==> config.mk <==
export PLATFORM = asap7
export DESIGN_NAME = bitserial_logic_seq
export DESIGN_NICKNAME = d
export VERILOG_FILES = /design/src/rtl/logic_ops_pkg.sv /design/src/rtl/gate_select.sv /design/src/rtl/bitserial_logic_seq.sv
export SDC_FILE = /design/constraint.sdc
export NUM_CORES = 1
export LEC_CHECK = 0
export BUFFER_PORTS_ARGS = -buffer_cell BUFx2_ASAP7_75t_R
export CORE_MARGIN = 2
export CORE_UTILIZATION = 60
export CORNER = BC
export DETAILED_ROUTE_END_ITERATION = 12
export HOLD_SLACK_MARGIN = 5.0
export PLACE_DENSITY_LB_ADDON = 0.2
export SLEW_MARGIN = 20
export SYNTH_ARGS = -nofsm -noshare
export SYNTH_HDL_FRONTEND = slang
export SYNTH_SLANG_ARGS = --single-unit
==> constraint.sdc <==
# times in ps, capacitances in fF
create_clock -name clk -period 250 [get_ports clk]
set_input_delay 0 -clock clk [delete_from_list [all_inputs] [get_ports clk]]
set_output_delay 0 -clock clk [all_outputs]
set_load 10 [all_outputs]
==> src/rtl/logic_ops_pkg.sv <==
// Shared encodings for the bit-serial logic sequencer: logic opcodes and
// sequencer states.
package logic_ops_pkg;

    typedef enum logic [2:0] {
        LOP_AND   = 3'd0,
        LOP_OR    = 3'd1,
        LOP_NOT_A = 3'd2,
        LOP_NOT_B = 3'd3,
        LOP_NAND  = 3'd4,
        LOP_NOR   = 3'd5,
        LOP_XOR   = 3'd6,
        LOP_XNOR  = 3'd7
    } lop_e;

    typedef enum logic [1:0] {
        S_IDLE = 2'd0,
        S_RUN  = 2'd1,
        S_DONE = 2'd2
    } state_e;

endpackage

==> src/rtl/gate_select.sv <==
// Picks the gate-unit output named by the captured opcode (8:1 mux).
module gate_select
    import logic_ops_pkg::*;
(
    input  lop_e op,
    input  logic g_and,
    input  logic g_or,
    input  logic g_nota,
    input  logic g_notb,
    input  logic g_nand,
    input  logic g_nor,
    input  logic g_xor,
    input  logic g_xnor,
    output logic sel
);

    // NOTE: every output of a combinational block gets a default first so no latch is inferred.
    always_comb begin
        sel = 1'b0;
        case (op)
            LOP_AND:   sel = g_and;
            LOP_OR:    sel = g_or;
            LOP_NOT_A: sel = g_nota;
            LOP_NOT_B: sel = g_notb;
            LOP_NAND:  sel = g_nand;
            LOP_NOR:   sel = g_nor;
            LOP_XOR:   sel = g_xor;
            LOP_XNOR:  sel = g_xnor;
            default:   sel = 1'b0;
        endcase
    end

endmodule

==> src/rtl/bitserial_logic_seq.sv <==
// Bit-serial sequencer around the external 1-bit gate unit: streams operand bits
// LSB first, collects the selected gate output, and returns a WIDTH-bit result.
module bitserial_logic_seq
    import logic_ops_pkg::*;
#(
    parameter int WIDTH = 8
)
(
    input  logic             clk,
    input  logic             rst,
    input  logic             in_valid,
    output logic             in_ready,
    input  logic [WIDTH-1:0] in_a,
    input  logic [WIDTH-1:0] in_b,
    input  logic [2:0]       in_op,
    output logic             gate_a,
    output logic             gate_b,
    input  logic             g_and,
    input  logic             g_or,
    input  logic             g_nota,
    input  logic             g_notb,
    input  logic             g_nand,
    input  logic             g_nor,
    input  logic             g_xor,
    input  logic             g_xnor,
    output logic             out_valid,
    input  logic             out_ready,
    output logic [WIDTH-1:0] out_result,
    output logic [2:0]       out_op
);

    localparam int               CNT_W    = $clog2(WIDTH);
    localparam logic [CNT_W-1:0] CNT_LAST = CNT_W'(WIDTH - 1);

    state_e           state_q, state_d;
    logic [WIDTH-1:0] a_sh_q, a_sh_d;
    logic [WIDTH-1:0] b_sh_q, b_sh_d;
    logic [WIDTH-1:0] res_q, res_d;
    logic [CNT_W-1:0] cnt_q, cnt_d;
    lop_e             op_q, op_d;
    logic             valid_q, valid_d;
    logic             sel_bit;

    gate_select u_gate_select (
        .op     (op_q),
        .g_and  (g_and),
        .g_or   (g_or),
        .g_nota (g_nota),
        .g_notb (g_notb),
        .g_nand (g_nand),
        .g_nor  (g_nor),
        .g_xor  (g_xor),
        .g_xnor (g_xnor),
        .sel    (sel_bit)
    );

    // in_ready is held low for the whole reset pulse, not just until the first edge.
    assign in_ready   = (state_q == S_IDLE) && !rst;
    assign gate_a     = (state_q == S_RUN) ? a_sh_q[0] : 1'b0;
    assign gate_b     = (state_q == S_RUN) ? b_sh_q[0] : 1'b0;
    assign out_valid  = valid_q;
    assign out_result = res_q;
    assign out_op     = op_q;

    always_comb begin
        state_d = state_q;
        a_sh_d  = a_sh_q;
        b_sh_d  = b_sh_q;
        res_d   = res_q;
        cnt_d   = cnt_q;
        op_d    = op_q;
        valid_d = valid_q;
        case (state_q)
            S_IDLE: begin
                if (in_valid) begin
                    a_sh_d  = in_a;
                    b_sh_d  = in_b;
                    op_d    = lop_e'(in_op);
                    cnt_d   = '0;
                    res_d   = '0;
                    state_d = S_RUN;
                end
            end
            S_RUN: begin
                res_d[cnt_q] = sel_bit;
                a_sh_d       = a_sh_q >> 1;
                b_sh_d       = b_sh_q >> 1;
                // The counter parks on the last index so it never wraps mid-operation.
                if (cnt_q == CNT_LAST) begin
                    state_d = S_DONE;
                    valid_d = 1'b1;
                end else begin
                    cnt_d = cnt_q + CNT_W'(1);
                end
            end
            S_DONE: begin
                if (out_ready) begin
                    state_d = S_IDLE;
                    valid_d = 1'b0;
                end
            end
            default: begin
                state_d = S_IDLE;
                valid_d = 1'b0;
            end
        endcase
    end

    // NOTE: sequential state uses non-blocking assignments so every flop samples pre-edge values.
    always_ff @(posedge clk or posedge rst) begin
        if (rst) begin
            state_q <= S_IDLE;
            a_sh_q  <= '0;
            b_sh_q  <= '0;
            res_q   <= '0;
            cnt_q   <= '0;
            op_q    <= LOP_AND;
            valid_q <= 1'b0;
        end else begin
            state_q <= state_d;
            a_sh_q  <= a_sh_d;
            b_sh_q  <= b_sh_d;
            res_q   <= res_d;
            cnt_q   <= cnt_d;
            op_q    <= op_d;
            valid_q <= valid_d;
        end
    end

endmodule

==> impl_metrics.py, run 1 <==
metrics = {
    "min_path": {
        "min_path_type": "input port to register",
        "holdPathEnd": "a_sh_q[7]",
        "whs_path_depth": 5,
        "min_from": "in_a[7]",
    },
    "placed_design": {
        "pre_cts_ws_ps": 59.1,
        "dp.final_hpwl_um": 448,
        "place.gp.congestion": 0.531,
        "io_buffer_count": 45,
        "dp_cells": 311,
        "place_area_um2": 33.5,
    },
    "layout": {
        "syn_to_final_growth_pct": 32.0,
        "final_cells": 364,
        "fin_area_um2": 37.4,
        "layout-drive-gt1-share": 0.481,
        "insertedDiodeCount": 0,
        "nNetsFinal": 346,
    },
    "timing": {
        "final.setup.worst_slack_ps": 44.4,
        "fin_crit_sh": 0.822,
        "rsz0062_at_grt": "no",
        "final-hold-violation-count": 0,
        "finalSetupTns_ps": 0,
        "finalMaxSlewViolations": 0,
        "setup-violations-final": 0,
        "skew_ps": 3.44,
        "max_freq_ghz": 4.86,
        "tightest_slew_ps": 78.6,
        "finalCriticalPeriod_ps": 206,
        "relSlewSlack": 0.754,
    },
    "cts": {
        "numCtsBuffers": 5,
        "cts_tree": "built",
        "cts_resized": 0,
        "clkSinkCount": 33,
        "cts_buffer_depth": 2,
        "clk_latency_ps": 38,
        "cts.htree.levels": 2,
        "cts_root_buf": "BUFx2",
        "path_clk_slew_ps": 24,
    },
    "power": {
        "power.density_nw_per_um2": 35800,
        "p_total_mw": 1.34,
        "power_frac_clock": 0.090,
        "p_int_uw": 719,
        "power_frac_seq": 0.314,
        "p_sw_frac": 0.463,
        "p_sw_uw": 621,
        "pwr-share-comb": 0.596,
        "irDropWorstVdd_uv": 8630,
        "p_leak_nw": 17.1,
    },
    "setup_path": {
        "reg2reg_depth": 4,
        "r2r_slack_ps": 55,
        "reg2reg_to": "b_sh_q[5]",
        "cp.arrival_ps": 206,
        "critPathBufInv": 2,
        "end_kind": "primary output",
        "crit_chain": "INVx2 -> NAND2x1 -> NOR2x1 -> BUFx2",
        "slowest_delay_ps": 75,
        "critPathLaunchType": "register",
        "crit_family": "flip-flops",
        "cp_slowest_cell": "DFFASRHQNx1",
        "path_class": "register to primary output",
        "critPathRequiredTime_ps": 250,
        "path_max_fanout": 13,
        "timing.rr.start": "state_q[1]",
    },
    "routing": {
        "viasPerCell": 6.19,
        "num_vias": 2253,
        "drt-initial-drc-count": 38,
        "post_drt_wl_per_cell_um": 1.71,
        "dr.pass1.iters": 4,
        "final_antenna_net_count": 0,
        "routed_wl_um": 622,
        "drc": 0,
    },
    "floorplan": {
        "rows": 24,
        "start_util": 0.643,
        "fp.dieW_um": 10.9,
        "core_area_um2": 44.1,
        "die_area_um2": 118,
        "io_pins": 46,
        "die_h_um": 10.9,
    },
    "grt": {
        "grt_max_degree": 35,
        "grt_pass1_vias": 2149,
        "grt_usage": 0.0643,
        "grt_overflow": 0,
        "top_usage_layer": "M3",
        "use_m2": 0.122,
        "grt_use_m4": 0.0249,
        "use_m3": 0.141,
        "grt_pass1_wl_um": 1020,
    },
    "yosys": {
        "yosysWarnings": 1,
        "ys_seq_area_frac": 0.441,
        "synth_area_um2": 28.4,
        "syn_area_per_cell_um2": 0.146,
        "syn_inst": 194,
        "synth.distinct_cells": 28,
        "ys_ff_latch": 33,
    },
    "flow_run": {
        "drv_cap": 0,
    },
    "run_status": {
        "status": "finished clean",
    },
}
power groups by stage:
stage / clock network [mW] / registers [mW] / logic [mW]
floorplan: 0 / 0.402 / 0.738
global placement: 0 / 0.424 / 0.770
detailed placement: 0 / 0.425 / 0.780
CTS: 0.120 / 0.419 / 0.797
global route: 0.127 / 0.425 / 0.830
finish: 0.121 / 0.420 / 0.799
metrics by stage:
step                 util  hold slack [ps]
global placement    0.759             14.2
floorplan               -             1.95
finish              0.849             8.05
global route        0.849             6.88
CTS                 0.847             5.69
detailed placement  0.759             15.1
cells in the final DEF, fill, tap and decap left out:
master,count
AO32x1,2
BUFx3,3
INVx2,2
OA21x2,4
AOI21x1,14
OA211x2,14
OR3x1,17
OAI21x1,2
OR2x2,6
NAND2x1,4
AO31x2,7
INVx6,1
OA22x2,2
TIEHIx1,33
INVx1,32
AND3x4,1
AO22x1,2
AND5x1,1
AOI211x1,6
AND2x2,14
AO21x1,10
DFFASRHQNx1,33
NOR2x1,3
BUFx2,96
AND3x1,4
BUFx8,1
INVx3,1
NOR3x1,1
routing by layer:
| metal | vias to the layer above | routed length (µm) |
|---|---|---|
| M7 | - | 0 |
| M6 | 0 | 0 |
| M5 | 0 | 26 |
| M4 | 37 | 55 |
| M3 | 156 | 334 |
| M2 | 1193 | 205 |
| M1 | 867 | - |
worst reg2reg max path, delay by kind of cell, from the launching register on:
kind | cells | stage delay [ps]
AO/OA/AOI/OAI | 2 | 54
buffers and inverters | 2 | 54
flip-flops | 1 | 76
cells by family after synthesis:
logic type      Yosys count  share of synthesized area
compound gates           63                      0.291
buf+inv                  46                      0.101
flops                    33                      0.441
other cells               1                    0.00154
simple gates             51                      0.165
repair_timing:
| item | CTS | global route |
|---|---|---|
| endpoints found under the hold margin | 54 | 1 |
| setup buffers | 0 | 0 |
| hold buffers | 44 | 1 |
cells in the mapped netlist (all sizes together):
cell type   n  area share
TIEHI       1      0.0015
AOI211      6       0.037
INV        35       0.058
OA22        2       0.010
OR2         6       0.019
AOI21      14       0.058
AO31        7       0.058
BUF        11       0.044
AND3        5       0.020
AND2       14       0.043
NOR2        3      0.0093
AO21       10       0.031
OAI21       2      0.0082
AND5        1      0.0041
NOR3        1      0.0057
AO32        2      0.0082
DFFASRHQN  33        0.44
NAND2       4       0.012
OA211      14       0.058
AO22        2      0.0093
OR3        17       0.052
OA21        4       0.014
registers in the layout, indices dropped and copies added (netlist names):
| register | flops |
|---|---|
| a_sh_q | 8 |
| b_sh_q | 8 |
| out_result | 8 |
| cnt_q | 3 |
| out_op | 3 |
| state_q | 2 |
| out_valid | 1 |
final cells by class:
class | count | area, µm²
clock buffers | 7 | 0.612
fillers | 177 | 6.66
flip-flops and latches | 33 | 12.5
inverters | 35 | 1.63
repair buffers | 93 | 6.82
multi-input cells | 114 | 12.9
well taps | 48 | 1.40
tie cells | 33 | 1.44
clock inverters | 1 | 0.0729
worst max-delay path by stage:
stage                     depth (start not counted)       endpoint  startpoint  slack [ps]
after floorplan                                   5  out_result[7]   out_op[2]          78
after global placement                            4      a_sh_q[5]  state_q[1]          62
after detailed placement                          4      a_sh_q[1]  state_q[1]          59
after CTS                                         4         gate_a  state_q[0]          46
after global routing                              4         gate_a  state_q[0]          36
final                                             4         gate_a  state_q[0]          44
No activity file was read; power rests on OpenSTA's default activity.
==> inputs of run 2 (changes only) <==
Settings changed: CORE_UTILIZATION 60 to 55.
Clock period 250 ps to 200 ps, I/O delays scaled along.
==> run 2 against run 1 <==
Worst hold slack improved by 1.3 ps. Total power rose by 24%. Design area barely moved. Register-to-register slack got worse by 38 ps. Core utilization fell by 10 points. Global-route usage fell by 0.61 points.
==> impl_metrics.py, run 2 (synthesized netlist as in run 1, its figures left out) <==
metrics = {
    "cts": {
        "clk_latency_ps": 36,
        "cts_tree": "built",
        "path_clk_slew_ps": 21,
        "numCtsBuffers": 5,
        "cts_buffer_depth": 2,
        "clkSinkCount": 33,
        "cts_root_buf": "BUFx2",
        "cts.htree.levels": 2,
    },
    "floorplan": {
        "fp.dieW_um": 11.2,
        "die_area_um2": 125,
        "start_util": 0.567,
        "rows": 26,
        "die_h_um": 11.2,
        "core_area_um2": 50.0,
        "io_pins": 46,
    },
    "min_path": {
        "whs_path_depth": 3,
        "min_from": "in_valid",
        "min_path_type": "input port to register",
        "holdPathEnd": "out_op[1]",
    },
    "setup_path": {
        "critPathLaunchType": "register",
        "path_max_fanout": 10,
        "reg2reg_depth": 4,
        "cp.arrival_ps": 188,
        "critPathRequiredTime_ps": 200,
        "reg2reg_to": "b_sh_q[4]",
        "path_class": "register to primary output",
        "timing.rr.start": "state_q[1]",
        "r2r_slack_ps": 17,
        "end_kind": "primary output",
    },
    "timing": {
        "tightest_slew_ps": 77.5,
        "max_freq_ghz": 5.31,
        "relSlewSlack": 0.758,
        "finalMaxSlewViolations": 0,
        "finalCriticalPeriod_ps": 188,
        "holdWs_ps": 9.32,
        "setup-violations-final": 0,
        "fin_crit_sh": 0.942,
        "rsz0062_at_grt": "no",
        "finalSetupTns_ps": 0,
        "final-hold-violation-count": 0,
        "skew_ps": 3.20,
    },
    "layout": {
        "insertedDiodeCount": 0,
        "regArea_um2": 12.5,
        "final_common_cell": "BUFx2",
        "layout_common_cells": "95 x BUFx2, 33 x DFFASRHQNx1, 33 x TIEHIx1",
        "syn_to_final_growth_pct": 31.9,
        "fill_cells": 267,
        "layout-drive-gt1-share": 0.478,
        "fin_area_um2": 37.4,
        "nNetsFinal": 345,
        "multi_input_area_um2": 12.9,
    },
    "routing": {
        "num_vias": 2176,
        "drt-initial-drc-count": 47,
        "viasPerCell": 5.95,
        "final_antenna_net_count": 0,
        "drc": 0,
        "routed_wl_um": 581,
        "post_drt_wl_per_cell_um": 1.59,
        "dr.pass1.iters": 3,
    },
    "power": {
        "power.density_nw_per_um2": 44300,
        "irDropWorstVdd_uv": 8740,
        "p_leak_nw": 17.0,
        "p_total_mw": 1.66,
    },
    "grt": {
        "grt_max_degree": 34,
        "grt_overflow": 0,
        "grt_usage": 0.0582,
        "grt_pass1_wl_um": 951,
        "grt_pass1_vias": 2046,
    },
    "placed_design": {
        "place_area_um2": 33.6,
        "place.gp.congestion": 0.547,
        "io_buffer_count": 45,
        "dp.final_hpwl_um": 439,
    },
    "run_status": {
        "status": "finished clean",
    },
    "flow_run": {
        "drv_cap": 0,
    },
}
==> run 2: routing by layer <==
| layer | wire length (µm) | GRT usage |
|---|---|---|
| M7 | 0 | 0 |
| M6 | 0 | 0 |
| M5 | 49 | 0.0295 |
| M4 | 45 | 0.0213 |
| M3 | 273 | 0.110 |
| M2 | 213 | 0.125 |
==> run 2: worst max-delay path by stage <==
stage / from / endpoint / slack, ps / cells past startpoint
after floorplan: out_op[2] / out_result[7] / 28 / 5
after global placement: state_q[1] / b_sh_q[5] / 27 / 4
after detailed placement: state_q[1] / b_sh_q[2] / 25 / 4
after CTS: state_q[1] / gate_b / 10 / 3
after global routing: state_q[1] / gate_b / 4 / 3
final: state_q[1] / gate_b / 12 / 3
==> run 2: cell type report <==
class / instances / share of cell area
multi-input cells: 114 / 0.346
flip-flops and latches: 33 / 0.335
repair buffers: 92 / 0.181
inverters: 35 / 0.0437
well taps: 52 / 0.0405
tie cells: 33 / 0.0386
clock buffers: 7 / 0.0164
==> run 2: repair_timing <==
item	4_1_cts	5_1_grt
endpoints found under the hold margin	54	0
setup endpoints to repair	0	0
resized for setup	0	0
setup buffers	0	0
hold buffers	44	0
==> run 2: where the power goes <==
group	switching (mW)	total, mW	internal [mW]	leakage, nW
clock network	0.0759	0.138	0.0624	0.413
logic	0.581	1.01	0.425	12.8
registers	0.106	0.513	0.407	3.77
==> run 2: per-stage QoR <==
stage | setup WS (ps) | utilization | cells
finish | 11.7 | 0.747 | 366
global route | 3.87 | 0.747 | 366
CTS | 10.2 | 0.747 | 366
detailed placement | 24.7 | 0.671 | 315
global placement | 27.4 | 0.671 | 315
floorplan | 27.7 | - | 226
==> run 2: critical path, cell delays in order (launching register included) <==
cell,delay [ps]
DFFASRHQNx1,75
NAND2x1,37
NOR2x1,11
BUFx2,27
==> inputs of run 3 (changes only) <==
Settings changed: RECOVER_POWER set to 50.
==> run 3 against run 2 <==
Clock-buffer cell count unchanged. Critical endpoint unchanged. Worst hold slack about the same. Total power is essentially flat. Clock skew is the same. Largest power group unchanged. Final cell count unchanged. Critical path type unchanged.
==> impl_metrics.py, run 3 (synthesized netlist as in run 1, its figures left out) <==
metrics = {
    "setup_path": {
        "r2r_slack_ps": 17,
        "crit_path_end": "gate_b",
        "critPathLaunchType": "register",
        "slowest_delay_ps": 75,
        "timing.rr.start": "state_q[1]",
        "cp.arrival_ps": 188,
        "crit_chain": "NAND2x1 -> NOR2x1 -> BUFx2",
        "cp-startpoint": "state_q[1]",
        "reg2reg_to": "b_sh_q[4]",
        "critPathRequiredTime_ps": 200,
        "path_max_fanout": 10,
        "reg2reg_depth": 4,
        "path_class": "register to primary output",
        "cp_slowest_cell": "DFFASRHQNx1",
        "end_kind": "primary output",
    },
    "routing": {
        "routed_wl_um": 581,
        "num_vias": 2174,
        "drc": 0,
        "viasPerCell": 5.94,
        "post_drt_wl_per_cell_um": 1.59,
        "dr.pass1.iters": 3,
        "drt-initial-drc-count": 47,
        "final_antenna_net_count": 0,
    },
    "timing": {
        "finalCriticalPeriod_ps": 188,
        "rsz0062_at_grt": "no",
        "max_freq_ghz": 5.31,
        "tightest_slew_ps": 102,
        "relSlewSlack": 0.681,
        "final-hold-violation-count": 0,
        "fin_crit_sh": 0.942,
        "setup-violations-final": 0,
        "finalSetupTns_ps": 0,
        "finalMaxSlewViolations": 0,
        "skew_ps": 3.20,
    },
    "placed_design": {
        "place.gp.congestion": 0.547,
        "dp.final_hpwl_um": 439,
        "io_buffer_count": 45,
    },
    "power": {
        "p_total_mw": 1.66,
        "power.density_nw_per_um2": 44300,
        "irDropWorstVdd_uv": 8740,
        "p_leak_nw": 17.0,
    },
    "cts": {
        "cts_buffer_depth": 2,
        "clkSinkCount": 33,
        "cts_resized": 0,
        "clk_latency_ps": 36,
        "numCtsBuffers": 5,
        "cts.htree.levels": 2,
        "cts_tree": "built",
        "path_clk_slew_ps": 21,
        "postCtsSetupRepairBufs": 0,
        "cts_root_buf": "BUFx2",
    },
    "floorplan": {
        "fp.dieW_um": 11.2,
        "die_h_um": 11.2,
        "start_util": 0.567,
        "die_area_um2": 125,
        "rows": 26,
        "core_area_um2": 50.0,
        "io_pins": 46,
    },
    "grt": {
        "grt_max_degree": 34,
        "grt_pass1_vias": 2046,
        "grt_overflow": 0,
        "grt_pass1_wl_um": 951,
        "grt_usage": 0.0582,
    },
    "flow_run": {
        "drv_cap": 0,
    },
    "run_status": {
        "status": "finished clean",
    },
    "min_path": {
        "min_path_type": "input port to register",
    },
    "layout": {
        "syn_to_final_growth_pct": 31.8,
        "layout_common_cells": "96 x BUFx2, 33 x DFFASRHQNx1, 33 x TIEHIx1",
        "fill_cells": 267,
        "insertedDiodeCount": 0,
        "final_common_cell": "BUFx2",
        "layout-drive-gt1-share": 0.478,
        "nNetsFinal": 345,
    },
}
## run 3: worst max-delay path: cells and delay by family, from the launching register on
kind | cells | cell delay [ps]
and+or+nand+nor | 2 | 48
DFF | 1 | 75
buffers and inverters | 1 | 27
## run 3: cell type report
class | count | area, µm² | share of cell area
Clock buffer | 7 | 0.612 | 0.0164
Sequential cell | 33 | 12.5 | 0.335
Multi-Input combinational cell | 114 | 12.9 | 0.346
Tie cell | 33 | 1.44 | 0.0386
Timing Repair Buffer | 92 | 6.74 | 0.180
Tap cell | 52 | 1.52 | 0.0406
Inverter | 35 | 1.63 | 0.0437
## run 3: stage by stage
step | area, µm² | hold WS (ps) | cells | worst slack [ps] | util
detailed placement | 33.6 | 14.1 | 315 | 24.7 | 0.671
floorplan | 29.8 | 1.95 | 226 | 27.7 | -
finish | 37.4 | 9.32 | 366 | 11.7 | 0.747
global placement | 33.6 | 15.0 | 315 | 27.4 | 0.671
global route | 37.4 | 7.05 | 366 | 3.87 | 0.747
CTS | 37.4 | 7.28 | 366 | 10.2 | 0.747
## run 3: where the power goes
group / switching, mW / internal, mW / leakage (nW)
clock: 0.0759 / 0.0624 / 0.413
combinational: 0.581 / 0.425 / 12.8
sequential: 0.106 / 0.408 / 3.77
total: 0.762 / 0.895 / 17.0
## run 3: worst min path at each step
stage / start / end / slack (ps) / depth (start not counted)
after global routing: in_valid / out_op[2] / 7 / 3
after global placement: in_b[7] / b_sh_q[7] / 15 / 2
after CTS: in_a[7] / a_sh_q[7] / 7 / 5
after floorplan: in_a[7] / a_sh_q[7] / 2 / 1
final: in_valid / out_op[1] / 9 / 3
after detailed placement: in_a[7] / a_sh_q[7] / 14 / 2
## run 3: what timing repair did
item / 4_1_cts / 5_1_grt
hold endpoints to repair: 54 / 0
hold buffers: 44 / 0
setup endpoints to repair: 0 / 0
## run 3: routing by layer
metal | wire, µm | up-vias | GRT usage | part of all wire
M3 | 273 | 112 | 0.110 | 0.47
M1 | - | 864 | - | -
M2 | 213 | 1158 | 0.125 | 0.37
M5 | 49 | 0 | 0.0295 | 0.084
M7 | 0 | - | 0 | 0
M4 | 45 | 40 | 0.0213 | 0.077
M6 | 0 | 0 | 0 | 0
